<file path="config.mk">
export PLATFORM = asap7
export DESIGN_NAME = divider_sc_mem_ctrl_flat
export DESIGN_NICKNAME = d
export VERILOG_FILES = /design/src/rtl/divider_sc_mem_ctrl_if.sv /design/src/rtl/divider_sc_mem_ctrl.sv /design/src/flat_wrapper.sv
export SDC_FILE = /design/constraint.sdc
export NUM_CORES = 1
export LEC_CHECK = 0
export BUFFER_PORTS_ARGS = -buffer_cell BUFx2_ASAP7_75t_R
export CAP_MARGIN = 20
export CORE_UTILIZATION = 24
export CORNER = BC
export CTS_CLUSTER_SIZE = 16
export DETAILED_ROUTE_END_ITERATION = 7
export HOLD_SLACK_MARGIN = 15.0
export PLACE_DENSITY = 0.47
export SLEW_MARGIN = 20
export SYNTH_ARGS = -nofsm -noshare
export SYNTH_HDL_FRONTEND = slang
export SYNTH_SLANG_ARGS = --single-unit
</file>
<file path="constraint.sdc">
# times in ps, capacitances in fF
create_clock -name clk -period 2220 [get_ports clk]
set_input_delay 666 -clock clk [delete_from_list [all_inputs] [get_ports clk]]
set_output_delay 666 -clock clk [all_outputs]
set_load 3 [all_outputs]
</file>
<file path="src/rtl/divider_sc_mem_ctrl_if.sv">
`default_nettype none
// ============================================================================
// Module  : divider_sc_mem_ctrl_if
// Brief   : Job, scratch-memory and divider-datapath signals of the controller
// Revision: 1.0  initial release
// ============================================================================
interface divider_sc_mem_ctrl_if #(
  parameter int ADDR_W = 8
);
  logic              start;
  logic [7:0]        num_groups;
  logic [ADDR_W-1:0] src_base;
  logic [ADDR_W-1:0] dst_base;
  logic              busy;
  logic              done;
  logic              mem_rd_en;
  logic [ADDR_W-1:0] mem_addr;
  logic [127:0]      mem_rd_data;
  logic              mem_wt_en;
  logic [127:0]      mem_wt_data;
  logic [127:0]      sc_mem_rd_data1;
  logic [127:0]      sc_mem_rd_data2;
  logic              sc_mem_rd_data_rdy;
  logic              all_div_done;
  logic [127:0]      sc_mem_wt_data;

  // master: the controller, which owns the scratch-memory bus
  modport master (
    input  start, num_groups, src_base, dst_base, mem_rd_data, all_div_done, sc_mem_wt_data,
    output busy, done, mem_rd_en, mem_addr, mem_wt_en, mem_wt_data,
           sc_mem_rd_data1, sc_mem_rd_data2, sc_mem_rd_data_rdy
  );

  modport slave (
    output start, num_groups, src_base, dst_base, mem_rd_data, all_div_done, sc_mem_wt_data,
    input  busy, done, mem_rd_en, mem_addr, mem_wt_en, mem_wt_data,
           sc_mem_rd_data1, sc_mem_rd_data2, sc_mem_rd_data_rdy
  );
endinterface
`default_nettype wire

</file>
<file path="src/rtl/divider_sc_mem_ctrl.sv">
`default_nettype none
// ============================================================================
// Module  : divider_sc_mem_ctrl
// Brief   : Streams CDF line pairs from scratch memory to the divider datapath
//           and writes the two result lines back, one 8-value group at a time.
// Revision: 1.0  initial release
// ============================================================================
module divider_sc_mem_ctrl #(
  parameter int ADDR_W = 8
) (
  input  logic                  clk,
  input  logic                  reset,
  divider_sc_mem_ctrl_if.master bus
);

  localparam logic [ADDR_W-1:0] C_ADDR_ONE = ADDR_W'(1);

  typedef enum logic [3:0] {
    IDLE     = 4'd0,
    RD1      = 4'd1,
    RD2      = 4'd2,
    RD3      = 4'd3,
    PRESENT  = 4'd4,
    HOLD     = 4'd5,
    WAIT_DIV = 4'd6,
    COLLECT  = 4'd7,
    WT1      = 4'd8,
    WT2      = 4'd9,
    NEXT     = 4'd10
  } state_e;

  state_e            state_q;
  logic [7:0]        g_q;
  logic [7:0]        count_q;
  logic [ADDR_W-1:0] src_q;
  logic [ADDR_W-1:0] dst_q;
  logic [2:0]        dly_q;
  logic              busy_q;
  logic              done_q;
  logic              rdy_q;
  logic              rd_en_q;
  logic              wt_en_q;
  logic [ADDR_W-1:0] addr_q;
  logic [127:0]      wt_data_q;
  logic [127:0]      sc1_q;
  logic [127:0]      sc2_q;

  logic [7:0]        g_next_d;
  logic [ADDR_W-1:0] g_off_d;
  logic [ADDR_W-1:0] g_next_off_d;

  // Each group occupies two consecutive lines; offsets wrap with the address width.
  assign g_next_d     = g_q + 8'd1;
  assign g_off_d      = ADDR_W'({g_q, 1'b0});
  assign g_next_off_d = ADDR_W'({g_next_d, 1'b0});

  always_ff @(posedge clk or posedge reset) begin
    if (reset) begin
      state_q   <= IDLE;
      g_q       <= '0;
      count_q   <= '0;
      src_q     <= '0;
      dst_q     <= '0;
      dly_q     <= '0;
      busy_q    <= 1'b0;
      done_q    <= 1'b0;
      rdy_q     <= 1'b0;
      rd_en_q   <= 1'b0;
      wt_en_q   <= 1'b0;
      addr_q    <= '0;
      wt_data_q <= '0;
      sc1_q     <= '0;
      sc2_q     <= '0;
    end else begin
      rd_en_q <= 1'b0;
      wt_en_q <= 1'b0;
      done_q  <= 1'b0;
      rdy_q   <= 1'b0;
      case (state_q)
        IDLE: begin
          if (bus.start) begin
            if (bus.num_groups != 8'd0) begin
              state_q <= RD1;
              busy_q  <= 1'b1;
              count_q <= bus.num_groups;
              src_q   <= bus.src_base;
              dst_q   <= bus.dst_base;
              g_q     <= '0;
              rd_en_q <= 1'b1;
              addr_q  <= bus.src_base;
            end else begin
              done_q <= 1'b1;
            end
          end
        end
        RD1: begin
          state_q <= RD2;
          rd_en_q <= 1'b1;
          addr_q  <= src_q + g_off_d + C_ADDR_ONE;
        end
        RD2: begin
          state_q <= RD3;
          sc1_q   <= bus.mem_rd_data;
        end
        RD3: begin
          state_q <= PRESENT;
          sc2_q   <= bus.mem_rd_data;
          rdy_q   <= 1'b1;
        end
        PRESENT: state_q <= HOLD;
        HOLD:    state_q <= WAIT_DIV;
        WAIT_DIV: begin
          if (bus.all_div_done) begin
            state_q <= COLLECT;
            dly_q   <= '0;
          end
        end
        // Result line 1 arrives two cycles after the done sample, line 2 three later.
        COLLECT: begin
          dly_q <= dly_q + 3'd1;
          if (dly_q == 3'd1) begin
            state_q   <= WT1;
            wt_en_q   <= 1'b1;
            addr_q    <= dst_q + g_off_d;
            wt_data_q <= bus.sc_mem_wt_data;
          end
        end
        WT1: begin
          dly_q <= dly_q + 3'd1;
          if (dly_q == 3'd4) begin
            state_q   <= WT2;
            wt_en_q   <= 1'b1;
            addr_q    <= dst_q + g_off_d + C_ADDR_ONE;
            wt_data_q <= bus.sc_mem_wt_data;
          end
        end
        WT2: state_q <= NEXT;
        NEXT: begin
          g_q <= g_next_d;
          if (g_next_d == count_q) begin
            state_q <= IDLE;
            busy_q  <= 1'b0;
            done_q  <= 1'b1;
          end else begin
            state_q <= RD1;
            rd_en_q <= 1'b1;
            addr_q  <= src_q + g_next_off_d;
          end
        end
        default: state_q <= IDLE;
      endcase
    end
  end

  assign bus.busy               = busy_q;
  assign bus.done               = done_q;
  assign bus.mem_rd_en          = rd_en_q;
  assign bus.mem_addr           = addr_q;
  assign bus.mem_wt_en          = wt_en_q;
  assign bus.mem_wt_data        = wt_data_q;
  assign bus.sc_mem_rd_data1    = sc1_q;
  assign bus.sc_mem_rd_data2    = sc2_q;
  assign bus.sc_mem_rd_data_rdy = rdy_q;

endmodule
`default_nettype wire

</file>
<file path="src/flat_wrapper.sv">
// flat-port wrapper written by rule: the top's interface ports become plain ports
module divider_sc_mem_ctrl_flat 
#(
  parameter int ADDR_W = 8
)
  (clk, reset, bus_start, bus_num_groups, bus_src_base, bus_dst_base, bus_mem_rd_data, bus_all_div_done, bus_sc_mem_wt_data, bus_busy, bus_done, bus_mem_rd_en, bus_mem_addr, bus_mem_wt_en, bus_mem_wt_data, bus_sc_mem_rd_data1, bus_sc_mem_rd_data2, bus_sc_mem_rd_data_rdy);
  divider_sc_mem_ctrl_if #(.ADDR_W(ADDR_W)) bus_i ();
  input  logic clk;
  input  logic reset;
  input wire logic [$bits(bus_i.start)-1:0] bus_start;
  input wire logic [$bits(bus_i.num_groups)-1:0] bus_num_groups;
  input wire logic [$bits(bus_i.src_base)-1:0] bus_src_base;
  input wire logic [$bits(bus_i.dst_base)-1:0] bus_dst_base;
  input wire logic [$bits(bus_i.mem_rd_data)-1:0] bus_mem_rd_data;
  input wire logic [$bits(bus_i.all_div_done)-1:0] bus_all_div_done;
  input wire logic [$bits(bus_i.sc_mem_wt_data)-1:0] bus_sc_mem_wt_data;
  output wire logic [$bits(bus_i.busy)-1:0] bus_busy;
  output wire logic [$bits(bus_i.done)-1:0] bus_done;
  output wire logic [$bits(bus_i.mem_rd_en)-1:0] bus_mem_rd_en;
  output wire logic [$bits(bus_i.mem_addr)-1:0] bus_mem_addr;
  output wire logic [$bits(bus_i.mem_wt_en)-1:0] bus_mem_wt_en;
  output wire logic [$bits(bus_i.mem_wt_data)-1:0] bus_mem_wt_data;
  output wire logic [$bits(bus_i.sc_mem_rd_data1)-1:0] bus_sc_mem_rd_data1;
  output wire logic [$bits(bus_i.sc_mem_rd_data2)-1:0] bus_sc_mem_rd_data2;
  output wire logic [$bits(bus_i.sc_mem_rd_data_rdy)-1:0] bus_sc_mem_rd_data_rdy;
  assign bus_i.start = bus_start;
  assign bus_i.num_groups = bus_num_groups;
  assign bus_i.src_base = bus_src_base;
  assign bus_i.dst_base = bus_dst_base;
  assign bus_i.mem_rd_data = bus_mem_rd_data;
  assign bus_i.all_div_done = bus_all_div_done;
  assign bus_i.sc_mem_wt_data = bus_sc_mem_wt_data;
  assign bus_busy = bus_i.busy;
  assign bus_done = bus_i.done;
  assign bus_mem_rd_en = bus_i.mem_rd_en;
  assign bus_mem_addr = bus_i.mem_addr;
  assign bus_mem_wt_en = bus_i.mem_wt_en;
  assign bus_mem_wt_data = bus_i.mem_wt_data;
  assign bus_sc_mem_rd_data1 = bus_i.sc_mem_rd_data1;
  assign bus_sc_mem_rd_data2 = bus_i.sc_mem_rd_data2;
  assign bus_sc_mem_rd_data_rdy = bus_i.sc_mem_rd_data_rdy;
  divider_sc_mem_ctrl #(.ADDR_W(ADDR_W)) u_core (.clk(clk), .reset(reset), .bus(bus_i));
endmodule
</file>
# After elaboration in Yosys (flattened, before gate mapping)
# Index checks and enable logic that the tools add are counted.
[totals] register_bits=436 out_inout_bits=397
[classes] reduce_logical=14 mux=37 eq_ne=20 add_sub_neg=7
[ops] cell="128-bit two-way mux" count=2
[ops] cell="128-bit one-hot mux with 2 select lines" count=1
[ops] cell="8-bit two-way mux" count=7
[ops] cell="4-bit one-hot mux with 11 select lines" count=1
[ops] cell="8-bit one-hot mux with 5 select lines" count=1
[ops] cell="8-bit by 1-bit adder with 8-bit output, second input constant" count=3
[ops] cell="8-bit adder" count=3
[ops] cell="4-bit two-way mux" count=5
[ops] cell="4-bit by 3-bit == test with 1-bit output, second input constant" count=4
[ops] cell="8-bit one-hot mux with 2 select lines" count=1
[ops] cell="1-bit two-way mux" count=13
[ops] cell="4-bit == test, second input constant" count=3
[ops] cell="3-bit AND reduction" count=3
[ops] cell="4-bit by 2-bit == test with 1-bit output, second input constant" count=2
[ops] cell="8-bit == test" count=1
[ops] cell="2-bit by 1-bit != test with 1-bit output, second input constant" count=4
[ops] cell="8-bit nonzero test" count=1
[ops] cell="2-bit != test, second input constant" count=3
[ops] cell="1-bit one-hot mux with 2 select lines" count=3
[ops] cell="3-bit one-hot mux with 2 select lines" count=1
[ops] cell="6-bit AND reduction" count=1
[ops] cell="2-bit nonzero test" count=3
[ops] cell="5-bit AND reduction" count=1
[ops] cell="5-bit nonzero test" count=1
[ops] cell="other kinds (10)" count=10

# Longest topological paths before layout
# Gate-level depths: netlist of run 1.
[depth] ltp_word=4 ltp_mapped=14

# Worst setup path before layout of run 1
# Ideal clock, no wire load.
[synth_timing] path_kind="input -> register" start="input bus_num_groups[6]" end="register u_core.addr_q[7], in the netlist u_core.bus.mem_addr[7]" path_stages=9 required_time_ps=2205.3 setup_ps=14.7 t_arrival_ps=844.9 setup_slack_ps=1360.4 n_path_buf=2 path_cell_list="OR4x1 OR5x1 BUFx2 AOI21x1 OR3x1 AO221x1 BUFx6f AO21x1 OA31x2"
[synth_via] elab_chain_cells=3
[synth_lines] element="start: declaration" line_no="flat_wrapper.sv:11" rtl="input wire logic [$bits(bus_i.num_groups)-1:0] bus_num_groups;"
[synth_lines] element="8-bit nonzero test" line_no="divider_sc_mem_ctrl.sv:82" rtl="if (bus.num_groups != 8'd0) begin"
[synth_lines] element="2-bit by 1-bit != test with 1-bit output (no source line)"
[synth_lines] element="6-bit AND reduction (no source line)"
[synth_lines] element="end signal: assignment" line_no="divider_sc_mem_ctrl.sv:90" rtl="addr_q <= bus.src_base;"
[synth_lines] element="end signal: assignment" line_no="divider_sc_mem_ctrl.sv:99" rtl="addr_q <= src_q + g_off_d + C_ADDR_ONE;"
[synth_lines] element="end signal: assignment" line_no="divider_sc_mem_ctrl.sv:124" rtl="addr_q <= dst_q + g_off_d;"
[synth_lines] element="end: declaration" line_no="divider_sc_mem_ctrl.sv:43" rtl="logic [ADDR_W-1:0] addr_q;"
# No other way between the ends.
# A chain may end at the register's enable or synchronous reset.

==> results_dict.tcl, run 1 <==
set metrics [dict create \
    first_iter_violations 540 \
    drt_pass1_iterations 4 \
    fillCellCount 6130 \
    die_y_um 37.63 \
    finalSetupViolCount 0 \
    yosys_warnings 1 \
    root_buffer "BUFx8" \
    core-area_um2 1259 \
    ys_seq_area_share_pct 54.25 \
    worstPathMaxFanout 70 \
    synthesis.area_um2 304.6 \
    synth_cell_types 39 \
    critPathLaunchType "input port" \
    clk_latency_ps 82 \
    die_x_um 37.63 \
    totalWireLength_mm 9.625 \
    hold_violations 0 \
    cts_resized 0 \
    yosys-top-cells-count "DFFASRHQNx1 (436), OA21x2 (428), INVx1 (423), AO21x1 (412), BUFx2 (149)" \
    gr-total-overflow 0 \
    io_pins 681 \
    diodes 0 \
    synth_top_area_share_pct 54.25 \
    dpl.hpwl_mm 6.778 \
    async_flop_share_pct 100.0 \
    max-vdd-ir-drop_mv 1.179 \
    die_area_um2 1416 \
    synthFlopType "DFFASRHQNx1" \
    worst_setup_path_end_kind "asynchronous set/reset pin" \
    avgSynthCellArea_um2 0.1453 \
    critPathSlowestCell "BUFx16f" \
    worst_pin_slew_ps 250.6 \
    ant_nets 0 \
    start_util_pct 24.20 \
    crit_family "buffers and inverters" \
    wl_m2_mm 3.539 \
    hp-class "flip-flop to flip-flop" \
    synthCells 2097 \
    drv_cap 0 \
    grt_pass1_vias 20610 \
    yosys-top-cells-area "DFFASRHQNx1 (54%), OA21x2 (14%), AO21x1 (12%)" \
    num_rows 131 \
    power_density_nw_per_um2 5126 \
    period_share_pct 39.56 \
    crit_buf_inv 7 \
    cp.required_ps 2318 \
    vias 23320 \
    via_per_inst 6.778 \
    place.gp.congestion 0.5664 \
    numCtsBuffers 31 \
    period_minus_slack_ps 878.2 \
    drc 0 \
    slew_violations 0 \
    nets 3400 \
    m3WireLength_mm 4.320 \
    cts_hold_buffers 0 \
    wl_m4_mm 1.057 \
    critical_path.max_stage_delay_ps 35 \
    fin_skew_ps 10.39 \
    path_clk_slew_ps 13 \
    cts_setup_buffers 0 \
    ctsHtreeMaxLevel 1 \
    ys_ff_latch 436 \
    status "finished clean" \
    cp_common_cell "BUFx16f" \
    worstSetupPathType "input port to asynchronous set/reset pin" \
    leakage_uw 0.1778 \
    grt_max_degree 128 \
    gr-usage-all-layers_pct 7.835 \
    place_inst 3398 \
    crit_arrival_ps 976 \
    cts_num_sinks 436 \
    tns_ps 0 \
    rsz0062_at_grt "false" \
    final_cells 3441 \
    crit_chain "BUFx2, INVx3, BUFx16f, BUFx6f, BUFx16f, BUFx6f, BUFx16f" \
    max-clock-path-buffers 3 \
    post_drt_wl_per_cell_um 2.797 \
    synth_top_cell_by_area "DFFASRHQNx1" \
    cts_tree "built" \
    yosysMostFrequentCell "DFFASRHQNx1" \
    worst_slew_margin_rel_pct 21.69 \
    drive_gt1_share_pct 40.86 \
    area_growth_pct 26.70 \
    grt_pass1_wl_mm 13.76 \
    max_freq_mhz 1139 \
    io_buffers 680 \
]
-- stage by stage --
| stage | setup WS [ps] | total power (uW) | cell area [um2] | hold slack, ps | utilization, % |
|---|---|---|---|---|---|
| finish | 1342 | 1979 | 386.0 | 39.98 | 30.67 |
| floorplan | 716.2 | 1516 | 323.7 | 37.07 | - |
| global placement | 1272 | 1745 | 372.9 | 39.11 | 29.63 |
| global route | 1342 | 2052 | 386.0 | 40.25 | 30.67 |
| detailed placement | 1273 | 1747 | 373.5 | 39.18 | 29.68 |
| CTS | 1366 | 1987 | 383.4 | 39.84 | 30.46 |
-- final timing paths --
check                      slack (ps)              startpoint  depth (start not counted)                              to
setup / recovery                 1342                   reset                          7  u_core.bus.sc_mem_rd_data1[34]
setup reg to reg                 1763       u_core.state_q[0]                          7     u_core.bus.mem_wt_data[116]
max in group clk                 1353       bus_num_groups[6]                          8                   u_core.g_q[5]
hold reg to reg                    40  u_core.bus.mem_addr[6]                          1          u_core.bus.mem_addr[6]
hold / removal                     40  u_core.bus.mem_addr[6]                          1          u_core.bus.mem_addr[6]
min in group asynchronous         592                   reset                          2      u_core.bus.mem_wt_data[90]
-- state kept, by name, summed over array words and instances (netlist names), 3 cells and up --
register / flops
u_core.bus.mem_wt_data: 128
u_core.bus.sc_mem_rd_data1: 128
u_core.bus.sc_mem_rd_data2: 128
u_core.bus.mem_addr: 8
u_core.count_q: 8
u_core.dst_q: 8
u_core.g_q: 8
u_core.src_q: 8
u_core.state_q: 4
u_core.dly_q: 3
-- layout make-up --
class / count / area [um2] / share of cell area, %
Inverter: 423 / 18.53 / 4.801
Sequential cell: 436 / 165.3 / 42.82
Clock buffer: 32 / 9.579 / 2.482
Clock inverter: 3 / 0.3208 / 0.08310
Tie cell: 436 / 19.07 / 4.941
Tap cell: 328 / 9.564 / 2.478
Multi-Input combinational cell: 1078 / 109.1 / 28.26
Timing Repair Buffer: 705 / 54.56 / 14.13
-- worst reg2reg max path, stage delays in order, from the launching register on --
cell and delay [ps]:
DFFASRHQNx1 66, INVx1 36, AND3x1 46, OA21x2 31, NOR2x2 21, NAND2x2 69, BUFx3 109, OA21x2 59
-- metal layers --
layer  global-route usage (%)  share of wire [%]
M3                      14.61                 45
M2                      16.92                 37
M7                          0                  0
M4                      3.769                 11
M5                      3.503                7.3
M6                          0              0.010
-- layout by cell type (no fill, tap or decap), drive strengths merged, types with 5 or more instances in the layout --
master     instances
XOR2              16
NOR2              15
OA21             428
OR4                6
AND2              16
DFFASRHQN        436
AO21             412
NAND2             41
AO222              5
XNOR2             29
TIEHI            436
OR3               17
AND3               8
INV              426
BUF              737
FA                 5
OA211              9
OAI21              9
AO221             10
AND4               5
MAJ                8
AOI21              8
OA22               5
-- power by group --
group	switching [uW]	internal [uW]
registers	67.4	534
clock network	110	126
logic	583	558
-- kinds of logic after synthesis --
group / count (synthesis) / synth area share (%)
compound gates: 905 / 29.24
xor+xnor: 45 / 2.369
fa+ha+maj: 13 / 0.6796
buf+inv: 582 / 10.06
flops: 436 / 54.25
other cells: 1 / 0.01436
simple gates: 115 / 3.384
Power figures use the tool's default switching activity.
==> inputs of run 2 (changes only) <==
ABC_AREA = 1   (was unset)
PLACE_DENSITY = 0.48   (was 0.47)
clock period = 785 ps   (was 2220 ps; I/O delays follow)
==> run 2 against run 1 <==
  * Critical path depth up 4
  * Count of clock-buffer cells in the layout up 2
  * Synthesized cell count up 2.9%
  * Critical endpoint is now u_core.bus.mem_wt_data[60]
  * Cell area down 0.83%
==> results_dict.tcl, run 2 <==
set metrics [dict create \
    status "finished clean" \
    totalWireLength_mm 9.852 \
    leakage_uw 0.1706 \
    use_m2_pct 17.42 \
    critical_path.max_stage_delay_ps 65 \
    period_share_pct 67.83 \
    post_drt_wl_per_cell_um 2.805 \
    hold_violations 0 \
    grtUsagem3_pct 15.85 \
    drive_gt1_share_pct 25.71 \
    cts_tree "built" \
    worst_pin_slew_ps 272.1 \
    ys_seq_area_share_pct 54.84 \
    cts_resized 0 \
    cts_hold_buffers 0 \
    worstSetupPathType "flip-flop to flip-flop" \
    place_area_um2 370.7 \
    io_pins 681 \
    hold_end "u_core.bus.sc_mem_rd_data2[114]" \
    final_cell_area_um2 382.8 \
    power_density_nw_per_um2 12470 \
    max-vdd-ir-drop_mv 2.864 \
    numCtsBuffers 31 \
    gr-total-overflow 0 \
    yosysMostFrequentCell "INVx1" \
    avgSynthCellArea_um2 0.1397 \
    ctsHtreeMaxLevel 1 \
    grt_max_degree 130 \
    finalSetupViolCount 0 \
    cts_setup_buffers 0 \
    grt_pass1_wl_mm 13.81 \
    synth_cell_types 39 \
    via_per_inst 6.728 \
    die_x_um 37.44 \
    vias 23630 \
    diodes 0 \
    num_rows 130 \
    reg2reg_to "u_core.bus.mem_wt_data[60]" \
    place.gp.congestion 0.5747 \
    root_buffer "BUFx8" \
    synthFlopType "DFFASRHQNx1" \
    max_freq_mhz 1878 \
    drc 0 \
    path_clk_slew_ps 12 \
    yosys_warnings 1 \
    gr-usage-all-layers_pct 8.072 \
    area_growth_pct 27.01 \
    grt_pass1_vias 21010 \
    rr_worst_depth 11 \
    final_cell_mix "BUFx2 (683), INVx1 (462), DFFASRHQNx1 (436), TIEHIx1 (436), AO21x1 (425)" \
    worst_setup_path_end_kind "flip-flop" \
    critPathLaunchType "flip-flop" \
    top_usage_layer "M2" \
    synth_top_area_share_pct 54.84 \
    worstHoldStart "u_core.bus.sc_mem_rd_data2[114]" \
    nets 3472 \
    worst_slew_margin_rel_pct 14.97 \
    grtUsagem4_pct 2.476 \
    yosys-top-cells-count "INVx1 (464), DFFASRHQNx1 (436), AO21x1 (425), AND3x1 (390), BUFx2 (125)" \
    tns_ps 0 \
    synthesis.area_um2 301.4 \
    max-clock-path-buffers 3 \
    path_depth 11 \
    crit_chain "NOR2x2, NAND2x2, NOR2x2, INVx2, NAND2x2, AOI221x1, BUFx6f, AND2x2, INVx2, BUFx6f, AO21x1" \
    crit_buf_inv 4 \
    start_util_pct 24.27 \
    cts_num_sinks 436 \
    cp.required_ps 849 \
    r2r_slack_ps 253 \
    final_common_cell "BUFx2" \
    critPathSlowestCell "NAND2x2" \
    core-area_um2 1241 \
    die_y_um 37.44 \
    reg2reg_from "u_core.state_q[1]" \
    drt_pass1_iterations 6 \
    die_area_um2 1401 \
    drv_cap 0 \
    period_minus_slack_ps 532.4 \
    yosys-top-cells-area "DFFASRHQNx1 (55%), AO21x1 (12%), AND3x1 (11%)" \
    clk_latency_ps 85 \
    slew_violations 0 \
    async_flop_share_pct 100.0 \
    synth_top_cell_by_area "DFFASRHQNx1" \
    first_iter_violations 504 \
    fillCellCount 6119 \
    fin_skew_ps 8.111 \
    dpl.hpwl_mm 7.102 \
    synthCells 2158 \
    io_buffers 680 \
    worstPathMaxFanout 128 \
    crit_arrival_ps 596 \
    hold_path_depth 2 \
    ant_nets 0 \
    ys_ff_latch 436 \
    hp-class "flip-flop to flip-flop" \
    rsz0062_at_grt "false" \
    crit_family "simple AND/OR/NAND/NOR gates" \
]
-- run 2: worst max path at each step --
stage | start | to | slack [ps]
floorplan | reset | u_core.bus.busy | 133
global placement | u_core.state_q[1] | u_core.bus.mem_wt_data[57] | 257
detailed placement | u_core.state_q[1] | u_core.bus.mem_wt_data[75] | 254
CTS | u_core.state_q[1] | u_core.bus.mem_wt_data[32] | 252
global route | u_core.state_q[1] | u_core.bus.mem_wt_data[60] | 246
finish | u_core.state_q[1] | u_core.bus.mem_wt_data[60] | 253
-- run 2: power breakdown --
group / switching [uW] / leakage [uW] / total [uW] / internal (uW)
Combinational: 1490 / 0.111 / 2530 / 1040
Clock: 316 / 0.0101 / 678 / 362
Sequential: 156 / 0.0497 / 1570 / 1410
Total: 1960 / 0.171 / 4770 / 2810
-- run 2: kinds of logic after synthesis --
logic type / after synthesis / share of synthesized area (%)
other: 1 / 0.01451
buffers and inverters: 612 / 10.47
and+or+nand+nor: 570 / 17.29
AOI/OAI and AO/OA: 507 / 15.63
adders and majority gates: 7 / 0.4257
xor gates and xnor gates: 25 / 1.330
DFF: 436 / 54.84
-- run 2: per-layer routing --
metal	vias up	wire, um	share of wire [%]
M7	-	0	0
M6	0	0	0
M5	2	888	9.0
M4	572	865	8.8
M1	8427	-	-
M3	1399	4487	46
M2	13230	3611	37
-- run 2: worst register-to-register path, delay by kind of cell, from the launching register on --
kind	cells	stage delay (ps)
compound gates	2	158
buf+inv	4	86
flops	1	62
simple gates	5	210
-- run 2: final cells by class --
class | instances | area [um2] | area share, %
Timing Repair Buffer | 700 | 53.01 | 13.85
Multi-Input combinational cell | 1109 | 104.7 | 27.35
Inverter | 469 | 20.72 | 5.413
Clock inverter | 2 | 0.7873 | 0.2057
Clock buffer | 34 | 9.725 | 2.541
Sequential cell | 436 | 165.3 | 43.18
Tap cell | 326 | 9.506 | 2.484
Tie cell | 436 | 19.07 | 4.982
-- run 2: stage by stage --
stage / std cells / total power (uW) / hold WS (ps) / util, % / worst slack [ps]
after global routing: 3512 / 4955 / 49.12 / 30.83 / 246.0
after floorplan: 2593 / 3431 / 47.88 / - / 133.4
after CTS: 3507 / 4787 / 48.08 / 30.70 / 251.6
after global placement: 3471 / 4098 / 47.54 / 29.86 / 257.5
after detailed placement: 3471 / 4102 / 47.47 / 29.86 / 253.9
final: 3512 / 4774 / 47.75 / 30.83 / 252.6
==> inputs of run 3 (changes only) <==
ABC_AREA = 0   (was 1)
PLACE_DENSITY = 0.47   (was 0.48)
clock period = 546 ps   (was 785 ps; I/O delays follow)
==> run 3 against run 2 <==
  * Sequential share of layout area decreased by 0.37 points
  * Routed wire length decreased by 0.39%
  * Clock power increased by 41%
  * Via count decreased by 0.31%
  * Final cell count decreased by 1.7%
  * Critical endpoint is now u_core.bus.mem_addr[7]
==> results_dict.tcl, run 3 (synthesized netlist as in run 1, its figures left out) <==
set metrics [dict create \
    max_freq_mhz 2598 \
    die_y_um 37.63 \
    hold_end "u_core.bus.mem_addr[6]" \
    start_util_pct 24.20 \
    cts_setup_buffers 0 \
    clk_latency_ps 81 \
    cts_hold_buffers 0 \
    grt_max_degree 147 \
    drive_gt1_share_pct 41.07 \
    drv_cap 0 \
    worstSetupPathType "flip-flop to flip-flop" \
    whs_ps 38.71 \
    post_drt_wl_per_cell_um 2.843 \
    rr_worst_depth 12 \
    leakage_uw 0.1772 \
    combPwrFrac_pct 57.8 \
    grt_pass1_vias 20860 \
    dpl.hpwl_mm 7.032 \
    status "finished clean" \
    gr-total-overflow 0 \
    fillCellCount 6062 \
    clockPowerShare_pct 11.9 \
    drc 0 \
    final_common_cell "BUFx2" \
    tns_ps 0 \
    path_clk_slew_ps 12 \
    crit_arrival_ps 448 \
    critPathSlowestCell "DFFASRHQNx1" \
    ant_nets 0 \
    post-place-ws_ps 124.4 \
    cts_num_sinks 436 \
    crit_chain "NOR2x1, AO221x1, FAx1, INVx1, FAx1, INVx1, OA211x2, OA21x2, AO221x1, XNOR2x2, AO222x2, OA31x2" \
    rsz0062_at_grt "false" \
    totalWireLength_mm 9.814 \
    worstHoldStart "u_core.bus.mem_addr[6]" \
    cts_tree "built" \
    reg2reg_to "u_core.bus.mem_addr[7]" \
    fin_skew_ps 10.77 \
    vias 23560 \
    worst_slew_margin_rel_pct 35.74 \
    via_per_inst 6.824 \
    p_int_uw 4954 \
    die_x_um 37.63 \
    die_area_um2 1416 \
    place.gp.congestion 0.5727 \
    hp-class "flip-flop to flip-flop" \
    first_iter_violations 438 \
    gr-usage-all-layers_pct 7.982 \
    hold_path_depth 1 \
    fin_ws_ps 161.0 \
    worst_pin_slew_ps 205.6 \
    diodes 0 \
    cp.required_ps 609 \
    power_density_nw_per_um2 20850 \
    worst_setup_path_end_kind "flip-flop" \
    critical_path.max_stage_delay_ps 88 \
    finalSetupViolCount 0 \
    critPathLaunchType "flip-flop" \
    worstPathMaxFanout 18 \
    numCtsBuffers 31 \
    r2r_slack_ps 161 \
    num_rows 131 \
    io_pins 681 \
    max-vdd-ir-drop_mv 4.846 \
    cts_resized 0 \
    period_share_pct 70.51 \
    reg2reg_from "u_core.g_q[0]" \
    nets 3413 \
    hold_violations 0 \
    final_cell_mix "BUFx2 (680), DFFASRHQNx1 (436), TIEHIx1 (436)" \
    ctsHtreeMaxLevel 1 \
    root_buffer "BUFx8" \
    crit_buf_inv 2 \
    max-clock-path-buffers 3 \
    grt_pass1_wl_mm 13.93 \
    seqPwrFrac_pct 30.3 \
    core-area_um2 1259 \
    crit_family "compound AO/OA/AOI/OAI gates" \
    area_growth_pct 26.73 \
    sw_frac_of_total_pct 38.47 \
    slew_violations 0 \
    drt_pass1_iterations 5 \
    power.switching_uw 3097 \
    io_buffers 680 \
    period_minus_slack_ps 385.0 \
]
-- run 3: cell count changes in the layout (fill, tap and decap cells not counted), moves of 9 or more --
cell,previous run,this run
AOI21x1,17,8
NOR2x1,76,14
AO21x1,425,412
NAND2x1,50,38
INVx1,462,422
AND3x1,390,8
BUFx3,6,25
XNOR2x2,6,29
OAI21x1,30,9
OA21x2,12,428
NAND3x1,13,0
OR3x1,0,17
-- run 3: through the flow --
step	instance area, um2	utilization (%)	total power [uW]	cells
after global placement	374.7	29.77	7121	3415
after detailed placement	374.7	29.77	7128	3415
after CTS	384.8	30.57	8100	3448
after floorplan	323.7	-	6118	2532
after global routing	386.1	30.67	8352	3452
final	386.1	30.67	8051	3452
-- run 3: layer usage --
layer | track usage (%) | routed length, um | vias to the layer above
M1 | - | - | 8358
M2 | 17.17 | 3622 | 13360
M3 | 14.85 | 4385 | 1356
M4 | 4.076 | 1094 | 476
M5 | 3.450 | 711 | 4
M6 | 0 | 0 | 0
M7 | 0 | 0 | -
-- run 3: area by class of cell --
type	instances	area (um2)	area share [%]
Clock inverter	1	0.3499	0.09063
Timing Repair Buffer	718	54.35	14.08
Sequential cell	436	165.3	42.81
Clock buffer	32	9.739	2.523
Tie cell	436	19.07	4.939
Tap cell	328	9.564	2.477
Inverter	423	18.65	4.830
Multi-Input combinational cell	1078	109.1	28.25
-- run 3: power groups by stage --
stage / clock [uW] / sequential, uW / combinational (uW)
after global routing: 1020 / 2470 / 4860
after floorplan: 0 / 2410 / 3710
final: 959 / 2440 / 4650
after CTS: 987 / 2450 / 4670
after detailed placement: 0 / 2470 / 4660
after global placement: 0 / 2470 / 4650
-- run 3: worst max path at each step --
stage	startpoint	endpoint	slack (ps)	depth (start not counted)
after floorplan	reset	u_core.bus.busy	108	1
after global placement	bus_num_groups[6]	u_core.bus.mem_addr[7]	125	8
after detailed placement	bus_num_groups[6]	u_core.bus.mem_addr[6]	124	8
after CTS	u_core.g_q[0]	u_core.bus.mem_addr[7]	163	12
after global routing	u_core.g_q[0]	u_core.bus.mem_addr[7]	149	12
final	u_core.g_q[0]	u_core.bus.mem_addr[7]	161	12
